<file path="src/rtl/wb_port_arbiter.sv">
// Register-file write port arbiter: pipeline writeback vs. queued long-unit
// results, with a starvation counter that forces a drain stall.
module wb_port_arbiter #(
  parameter int DATA_W     = 32,
  parameter int ADDR_W     = 5,
  parameter int FIFO_DEPTH = 4,
  parameter int STARVE_MAX = 8
) (
  input  logic                          clk,
  input  logic                          rst,
  input  logic                          wb_regw,
  input  logic                          wb_memtoreg,
  input  logic [DATA_W-1:0]             wb_mem_data,
  input  logic [DATA_W-1:0]             wb_alu_data,
  input  logic [ADDR_W-1:0]             wb_rd,
  input  logic                          lu_valid,
  input  logic [DATA_W-1:0]             lu_data,
  input  logic [ADDR_W-1:0]             lu_rd,
  output logic                          lu_ready,
  output logic                          rf_we,
  output logic [ADDR_W-1:0]             rf_wa,
  output logic [DATA_W-1:0]             rf_wd,
  output logic                          stall_pipe,
  output logic [$clog2(FIFO_DEPTH):0]   fifo_count
);

  localparam int PW = $clog2(FIFO_DEPTH);
  localparam int CW = PW + 1;
  localparam int SW = $clog2(STARVE_MAX + 1);

  typedef enum logic {NORMAL, FORCE} state_t;

  state_t            state, state_nx;
  logic [DATA_W-1:0] mem_d [FIFO_DEPTH];
  logic [ADDR_W-1:0] mem_a [FIFO_DEPTH];
  logic [PW-1:0]     rd_ptr, wr_ptr;
  logic [SW-1:0]     starve, starve_nx;
  logic [CW-1:0]     count_nx;
  logic [ADDR_W-1:0] wa_nx;
  logic [DATA_W-1:0] wd_nx;
  logic              push, pop, grant;
  logic              pipe_req, empty, last;

  assign lu_ready   = fifo_count < CW'(FIFO_DEPTH);
  assign push       = lu_valid && lu_ready;
  assign empty      = fifo_count == '0;
  assign pipe_req   = wb_regw && (wb_rd != '0);
  assign stall_pipe = state == FORCE;
  // FORCE always pops, so it ends when the last entry leaves with no refill
  assign last       = (fifo_count == CW'(1)) && !push;

  always_comb begin
    state_nx  = state;
    starve_nx = starve;
    pop       = 1'b0;
    grant     = 1'b0;
    wa_nx     = rf_wa;
    wd_nx     = rf_wd;
    unique case (state)
      NORMAL: begin
        if (pipe_req) begin
          grant = 1'b1;
          wa_nx = wb_rd;
          wd_nx = wb_memtoreg ? wb_mem_data : wb_alu_data;
        end else if (!empty) begin
          pop = 1'b1;
        end
        if (empty || pop) begin
          starve_nx = '0;
        end else if (starve == SW'(STARVE_MAX - 1)) begin
          starve_nx = '0;
          state_nx  = FORCE;
        end else begin
          starve_nx = starve + 1'b1;
        end
      end
      FORCE: begin
        pop       = 1'b1;
        starve_nx = '0;
        if (last) state_nx = NORMAL;
      end
    endcase
    // rd=0 entries are dropped without touching the register file
    if (pop && (mem_a[rd_ptr] != '0)) begin
      grant = 1'b1;
      wa_nx = mem_a[rd_ptr];
      wd_nx = mem_d[rd_ptr];
    end
  end

  always_comb begin
    count_nx = fifo_count + CW'(push) - CW'(pop);
  end

  always_ff @(posedge clk or posedge rst) begin
    if (rst) begin
      state      <= NORMAL;
      starve     <= '0;
      rd_ptr     <= '0;
      wr_ptr     <= '0;
      fifo_count <= '0;
      rf_we      <= 1'b0;
      rf_wa      <= '0;
      rf_wd      <= '0;
    end else begin
      state      <= state_nx;
      starve     <= starve_nx;
      fifo_count <= count_nx;
      rf_we      <= grant;
      rf_wa      <= wa_nx;
      rf_wd      <= wd_nx;
      if (push) wr_ptr <= wr_ptr + 1'b1;
      if (pop)  rd_ptr <= rd_ptr + 1'b1;
    end
  end

  always_ff @(posedge clk) begin
    if (push) begin
      mem_d[wr_ptr] <= lu_data;
      mem_a[wr_ptr] <= lu_rd;
    end
  end

endmodule

</file>
<file path="config.mk">
export PLATFORM = asap7
export DESIGN_NAME = wb_port_arbiter
export DESIGN_NICKNAME = d
export VERILOG_FILES = /design/src/rtl/wb_port_arbiter.sv
export SDC_FILE = /design/constraint.sdc
export NUM_CORES = 1
export LEC_CHECK = 0
export ABC_AREA = 1
export ABC_CLOCK_PERIOD_IN_PS = 330
export BUFFER_PORTS_ARGS = -buffer_cell BUFx4_ASAP7_75t_R
export CAP_MARGIN = 20
export CORE_ASPECT_RATIO = 1.5
export CORE_MARGIN = 1.5
export CORE_UTILIZATION = 63
export CORNER = BC
export DETAILED_ROUTE_END_ITERATION = 7
export GPL_ROUTABILITY_DRIVEN = 0
export PLACE_DENSITY = 0.85
export SLEW_MARGIN = 20
export SYNTH_ARGS = -nofsm -noshare
export SYNTH_HDL_FRONTEND = slang
export SYNTH_SLANG_ARGS = --single-unit
export TNS_END_PERCENT = 1
</file>
<file path="constraint.sdc">
# times in ps, capacitances in fF
create_clock -name clk -period 330 [get_ports clk]
set_clock_uncertainty 5 [all_clocks]
set_input_delay 66 -clock clk [delete_from_list [all_inputs] [get_ports clk]]
set_output_delay 66 -clock clk [all_outputs]
set_load 2 [all_outputs]
</file>
After elaboration in Yosys (flattened, before gate mapping)
Memories as Yosys holds them, arrays and structs flattened. Cells that the tools add are included.

Register bits: 50. Latch bits: 0. RAM bits: 148. Memory bits (read-only): 0. Input bits: 111. Output and inout bits: 43. Logic and storage cells: 54. Memories: 2.

Memories: mem_d (depth 4, bits a word 32, rd ports 1, clocked after Yosys merged registers in 0, wr ports 1, RTL line 34) `logic [DATA_W-1:0] mem_d [FIFO_DEPTH];`; mem_a (depth 4, bits a word 5, rd ports 1, clocked after Yosys merged registers in 0, wr ports 1, RTL line 35) `logic [ADDR_W-1:0] mem_a [FIFO_DEPTH];`.

$add $sub $neg: 5. $mul: 0. Div/mod/pow operators: 0. $lt $le $gt $ge: 1. Equality and inequality tests: 3. Shift-type cells: 0. Muxes and demuxes: 23. Bitwise operators: 1. Reductions and logical operators: 11.

Operators by type and width (count): $mux 32 (4); $mux 5 (3); $mux 1 (11); $reduce_bool 5->1 (2); $mux 4 (2); $pmux 4 s2 (1); $add 2x1->2 const B (2); $add 4x1->4 const B (1); $eq 4x3->1 const B (1); $logic_and 1x1->1 (4); $pmux 1 s2 (2); $add 3x1->3 (1); $eq 3x1->1 const B (1); $logic_not 3->1 (1); $lt 3x3->1 const B (1); $sub 3x1->3 (1); $ne 2x1->1 const B (1); $reduce_and 2->1 (1); $reduce_bool 2->1 (1); $logic_not 1->1 (1); $logic_or 1x1->1 (1); $not 1->1 (1).

Longest topological paths before layout
Gate-level depths: netlist (run 1).

Depth after elaboration: 8. Depth in mapped cells: 12. Depth with buffers taken out: 9.

Least setup slack after synthesis (run 1)
No wires, ideal clock.

Kind: input to register. Start point: input wb_rd[4]. End point: register fifo_count[2]. Library setup time: 14.7 ps. Data arrival time: 215.7 ps. Required time: 310.3 ps. Setup slack: 94.6 ps. Cell stages on the path: 7. Path buffers: 0. Cells stage by stage: OR3x1 OAI21x1 AOI21x1 XOR2x2 NOR2x1 FAx1 XOR2x2.

Word-level cells in the longest chain between the ends: 6.

RTL lines: start: declaration (RTL line 15) `input logic [ADDR_W-1:0] wb_rd,`; $reduce_bool 5->1 (RTL line 47) `assign pipe_req = wb_regw && (wb_rd != '0);`; $logic_and 1x1->1 (RTL line 47); $mux 1 (RTL line 61) `if (pipe_req) begin`; $mux 1 (RTL line 59) `unique case (state)`; $pmux 1 s2 (RTL line 59); $sub 3x1->3 (RTL line 92) `count_nx = fifo_count + CW'(push) - CW'(pop);`; named net count_nx[2] (RTL line 38) `logic [CW-1:0] count_nx;`; end signal: assignment (RTL line 108) `fifo_count <= count_nx;`; end: declaration (RTL line 24) `output logic [$clog2(FIFO_DEPTH):0] fifo_count`.

The timed path passes the listed nets, and every way through them passes these cells. The select of a mux whose other input is x is not followed. A chain may end at the register's enable or synchronous reset.

Worst setup path in the final report (run 1)
Start point: register rd_ptr[1]. End point: register rf_wd[15].

Word-level cells in the longest chain between the ends: 5. Elaborated cells between the ends (all ways): 8. Those cells by class: 1 x eq/ne; 1 x mux; 4 x reduce/logical; 2 x memory.

RTL lines: start: declaration (RTL line 36) `logic [PW-1:0] rd_ptr, wr_ptr;`; start signal: assignment (RTL line 113) `if (pop) rd_ptr <= rd_ptr + 1'b1;`; $mem_v2 4x5; $reduce_bool 5->1 (RTL line 84) `if (pop && (mem_a[rd_ptr] != '0)) begin`; $logic_and 1x1->1 (RTL line 84); $ne 2x1->1 (no source line) / $reduce_bool 2->1 (equally long branches); $reduce_and 2->1 (no source line); end signal: assignment (RTL line 111) `rf_wd <= wd_nx;`; end: declaration (RTL line 22) `output logic [DATA_W-1:0] rf_wd,`.

Parallel ways exist; a longest one is shown, timed or not.

==> results of run 1 <==
## per-layer routing
| layer | share of wire | routed length [µm] | vias up | global-route usage |
|---|---|---|---|---|
| M1 | - | - | 3918 | - |
| M2 | 0.35 | 1060 | 5471 | 0.234 |
| M3 | 0.51 | 1540 | 629 | 0.232 |
| M4 | 0.11 | 320 | 87 | 0.0270 |
| M5 | 0.034 | 103 | 0 | 0.0315 |
| M6 | 0 | 0 | 0 | 0 |
| M7 | 0 | 0 | - | 0 |
## worst max-delay path by stage
stage,startpoint,to,slack [ps],cells past startpoint
floorplan,wb_rd[4],fifo_count[2],95,7
global placement,rd_ptr[1],rf_wd[13],60,10
detailed placement,rd_ptr[1],rf_wd[20],57,10
CTS,rd_ptr[1],rf_wd[15],54,9
global route,rd_ptr[1],rf_wd[15],38,10
finish,rd_ptr[1],rf_wd[15],51,9
## area by class of cell
type	count	area [µm²]	share of cell area
inverters	93	4.29	0.0250
clock inverters	4	0.292	0.00170
well taps	138	4.02	0.0235
multi-input cells	746	75.5	0.441
repair buffers	177	18.3	0.107
flip-flops and latches	198	62.1	0.363
clock buffers	28	4.53	0.0265
tie cells	50	2.19	0.0128
## cells in the final DEF (no fill, tap or decap), types with 34 or more instances in the layout
master       count
INVx1           88
AND2x2          68
NAND3x1         34
AO21x1          68
AOI21x1         39
NAND2x2         34
DFFASRHQNx1     50
OA21x2         146
AND3x1          39
DFFHQNx1       148
NAND2x1        222
BUFx4          154
TIEHIx1         50
## cell families (layout without fill, tap and decap cells)
group	after synthesis	count (layout)	share of synthesized area
buffers and inverters	173	302	0.0752
AND/OR/NAND/NOR	435	435	0.287
adder cells (fa/ha/maj)	1	1	0.00137
flip-flops	198	198	0.418
AO/OA/AOI/OAI	301	301	0.209
other	1	50	0.000294
XOR/XNOR	9	9	0.00971
## worst register-to-register path, delay by kind of cell, from the launching register on
family                 cells  stage delay (ps)
AOI/OAI and AO/OA          3               68
DFF                        1               66
buffers and inverters      2               69
and+or+nand+nor            4               56
## per-stage QoR
stage / cell area (µm²) / hold slack [ps]
final: 171 / 17.3
after global routing: 171 / 14.5
after CTS: 171 / 15.2
after detailed placement: 166 / 33.1
after global placement: 166 / 33.2
after floorplan: 151 / 31.9
## where the power goes
group	switching, mW	internal [mW]
combinational	1.28	1.22
sequential	0.282	1.65
clock	0.315	0.371
total	1.88	3.24
## sequential cells by signal (all words and copies together), names as in the netlist
register and flops:
rf_wa 5, wr_ptr 2, mem_d 128, starve 4, fifo_count 3, rf_wd 32
rd_ptr 2, mem_a 20, rf_we 1, stall_pipe 1
==> reports/qor.yml, run 1 <==
route.vias.total: 10100
path_class: "reg -> reg"
path_cells: "BUFx6f, OAI21x1, NOR2x1, NOR2x1, NOR3x1, AOI21x1, BUFx3, AOI21x1, NAND2x2"
place_ws_ps: 56.6
p_leak_nw: 104
yosys.cell_count.top_type: "NAND2x1"
worstRegToRegCells: 9
post-route-period-util: 0.846
port-buffer-count: 153
netlist_top_cells_count: "NAND2x1, DFFHQNx1, OA21x2"
syn_avg_cell_area_um2: 0.133
ys_types: 31
period_minus_slack_ps: 279
cts_tree: "done"
die_h_um: 21.8
setup_slack_ps: 50.8
ios: 154
crit_fanout: 40
path_delay_family: "buffers and inverters"
drive_gt1_frac: 0.368
r2r_setup_slack_ps: 51
dp_hpwl_um: 2100
hold_viol: 0
area_growth_pct: 15.2
fmax_ghz: 3.58
n_antenna_cell: 0
status: "complete, no violations"
rsz0062_at_grt: "no"
cts_resized: 0
netlist_instances: 1118
die_area_um2: 339
required_ps: 373
setup-violations-final: 0
whs_endpoint: "rf_wa[4]"
start_kind: "flop"
numClockSinks: 198
num_rows: 69
max_slew_margin: 0.453
rr_endpoint: "rf_wd[15]"
r2r-start: "rd_ptr[1]"
grt_pass1_vias: 9519
cts-root-buf: "BUFx4"
p_per_area_nw_per_um2: 29900
cts_post_setup_buffers_inserted: 0
min_path_cells: 3
drv_cap: 0
dr.pass1.iters: 4
synth_async_sr_flop_share: 0.253
hp-start: "wb_rd[4]"
synth_top_area_frac: 0.290
total_power_mw: 5.12
placed_cells_incl_taps: 1402
final_nets: 1395
syn_area_um2: 149
cp_slowest_cell: "DFFASRHQNx1"
synth_area_leaders: "DFFHQNx1, NAND2x1, DFFASRHQNx1"
fin_cells: 1434
grt_pass1_wl_um: 4800
cp_data_arrival_time_ps: 322
hold_buffers: 0
min_path_type: "in -> reg"
core_area_um2: 233
grt_max_degree: 61
fill_cells: 1220
fin_util: 0.734
clk_latency_ps: 64
ys.flop_type: "DFFHQNx1"
cts_buffer_depth: 2
max_stage_delay_ps: 66
htree_num_levels: 4
initial_utilization: 0.637
wire_per_inst_um: 2.11
track_usage: 0.108
vias_per_cell: 7.05
ys_seq_area_frac: 0.418
synth_top_area_cell: "DFFHQNx1"
overflow: 0
ys_seq_elements: 198
routed_wl_um: 3020
crit_buf_inv: 2
timing_max_transition_violations_final: 0
drt_iter0_markers: 178
tightest_slew_ps: 175
cts.clk_slew.worst_paths_ps: 13
ant_nets: 0
numCtsBuffers: 17
vdd_drop_max_v: 0.00856
fin_tns_setup_ps: 0
crit_path_end_kind: "flop"
synth_warnings: 1
die_x_um: 15.5
drcViolationCount: 0
Power figures use the tool's default switching activity.
==> run 2, diff against run 1 <==
ABC_CLOCK_PERIOD_IN_PS = 220   (was 330)
CORE_UTILIZATION = 53   (was 63)
PLACE_DENSITY = 0.77   (was 0.85)
clock period = 220 ps   (was 330 ps; I/O delays follow)
==> run 2 against run 1 <==
Net effect:
- the flow now finishes with violations (setup timing)
- flip-flop and latch count stayed put
- sequential power rose by 50%
- via count rose by 3.0%
==> reports/qor.yml, run 2 (synthesized netlist as in run 1, its figures left out) <==
crit_fanout: 20  # -50%
status: "finished with violations"
route.vias.total: 10400  # +3.0%
wire_per_inst_um: 2.07  # -1.8%
path_cells: "BUFx6f, BUFx3, OAI21x1, NOR2x1, NOR2x1, NOR2x1, NAND2x1, OAI21x1, BUFx24, NAND3x2, NAND2x2"
max_slew_margin: 0.596  # +0.143
die_area_um2: 392  # +16%
track_usage: 0.0986  # -0.00977
routed_wl_um: 3160  # +4.7%
cp_slowest_cell: "DFFASRHQNx1"
rsz0062_at_grt: "yes"
drt_iter0_markers: 140  # -21%
vdd_drop_max_v: 0.0126  # +47%
drcViolationCount: 0  # unchanged
required_ps: 274  # -99 ps
setup_slack_ps: -22.3  # -73.1 ps
ant_nets: 0  # unchanged
die_h_um: 23.5  # +7.8%
cts_tree: "done"
final_nets: 1478  # +5.9%
initial_utilization: 0.537  # -0.0996
area_growth_pct: 21.7
cts.clk_slew.worst_paths_ps: 16  # +3 ps
final_cell_area_um2: 181  # +5.7%
dr.pass1.iters: 4  # unchanged
min_path_type: "in -> reg"
crit_path_end_kind: "flop"
drive_gt1_frac: 0.408  # +0.0402
p_per_area_nw_per_um2: 44900  # +50%
cts_buffer_depth: 2  # unchanged
max_stage_delay_ps: 46  # -20 ps
place_area_um2: 171  # +3.0%
p_leak_nw: 112  # +8.2%
grt_pass1_vias: 9877  # +3.8%
core_area_um2: 277  # +19%
violations: "setup timing"
port-buffer-count: 153  # unchanged
numCtsBuffers: 17  # unchanged
path_class: "reg -> reg"
cp_data_arrival_time_ps: 296  # -26 ps
drv_cap: 0  # unchanged
layout.cells.most_common_list: "NAND2x1, BUFx4, DFFHQNx1"
grt_pass1_wl_um: 5000  # +4.2%
numClockSinks: 198  # unchanged
num_rows: 75  # +8.7%
crit_path_frequent_cell: "NOR2x1"
fmax_ghz: 4.13  # +15%
fin_cells: 1529  # +6.6%
vias_per_cell: 6.81  # -3.4%
top_register: "mem_d"
hold_viol: 0  # unchanged
setup-violations-final: 38  # +38
placed_cells_incl_taps: 1456  # +3.9%
fin_tns_setup_ps: -426  # -426 ps
htree_num_levels: 4  # unchanged
place_ws_ps: -9.63  # -66.3 ps
start_kind: "flop"
cts-root-buf: "BUFx4"
clk_latency_ps: 67  # +3 ps
period_minus_slack_ps: 242  # -36.9 ps
grt_max_degree: 51  # -16%
top_regs: "mem_d x128, rf_wd x32, mem_a x20"
overflow: 0  # unchanged
largest_reg_flops: 128  # unchanged
tightest_slew_ps: 129  # -45.8 ps
post-route-period-util: 1.10  # +0.255
timing_max_transition_violations_final: 0  # unchanged
n_antenna_cell: 0  # unchanged
ios: 154  # unchanged
die_x_um: 16.7  # +7.3%
layout_commonest_cell: "NAND2x1"
dp_hpwl_um: 2300  # +9.4%
[run 2: area by class of cell]
type                       count  area [µm²]
tap                          150        4.37
tie                           50        2.19
sequential                   198        62.1
timing repair buffer         260        26.2
fill                        1410        95.7
inverter                      93        4.29
multi-input combinational    746        75.8
clock inverter                 7       0.569
clock buffer                  25        5.38
[run 2: worst max-delay path: cells and delay by family, from the launching register on]
kind | cells | cell delay, ps
and+or+nand+nor | 6 | 82
buffers and inverters | 3 | 62
DFF | 1 | 46
AOI/OAI and AO/OA | 2 | 24
[run 2: timing repair]
action / in CTS / in global routing
setup buffers: 2 / 2
cloned: 0 / 0
endpoints found under the hold margin: 114 / 0
hold buffers: 37 / 0
pin swaps: 0 / 3
setup endpoints to repair: 38 / 40
resized for setup: 1 / 4
[run 2: worst paths after layout]
kind / startpoint / endpoint / slack (ps) / cells past startpoint
worst max-delay path: rd_ptr[1] / rf_wd[18] / -22 / 11
worst min-delay path: lu_data[7] / mem_d[2][7] / 4 / 3
worst max register to register: rd_ptr[1] / rf_wd[18] / -22 / 11
worst min register to register: rf_wa[4] / rf_wa[4] / 35 / 1
max in group asynchronous: rst / rf_wd[14] / 163 / 3
min in group asynchronous: rst / fifo_count[1] / 12 / 3
[run 2: per-layer routing]
layer / global-route usage / vias to the layer above / routed length, µm
M7: 0 / - / 0
M6: 0 / 0 / 0
M5: 0.0275 / 2 / 93
M4: 0.0245 / 88 / 282
M3: 0.214 / 565 / 1650
M2: 0.211 / 5668 / 1140
M1: - / 4082 / -
[run 2: through the flow]
stage | total power [mW] | hold WS (ps) | utilization
5_1_grt | 8.37 | 1.14 | 0.654
4_1_cts | 8.12 | 3.08 | 0.652
2_1_floorplan | 6.12 | 31.9 | -
3_5_place_dp | 6.89 | 34.7 | 0.620
6_report | 8.12 | 4.46 | 0.654
3_3_place_gp | 6.86 | 33.0 | 0.620
[run 2: where the power goes]
group          internal, mW  switching [mW]
sequential             2.48           0.408
clock                 0.702           0.515
combinational          2.02            2.00
total                  5.20            2.92
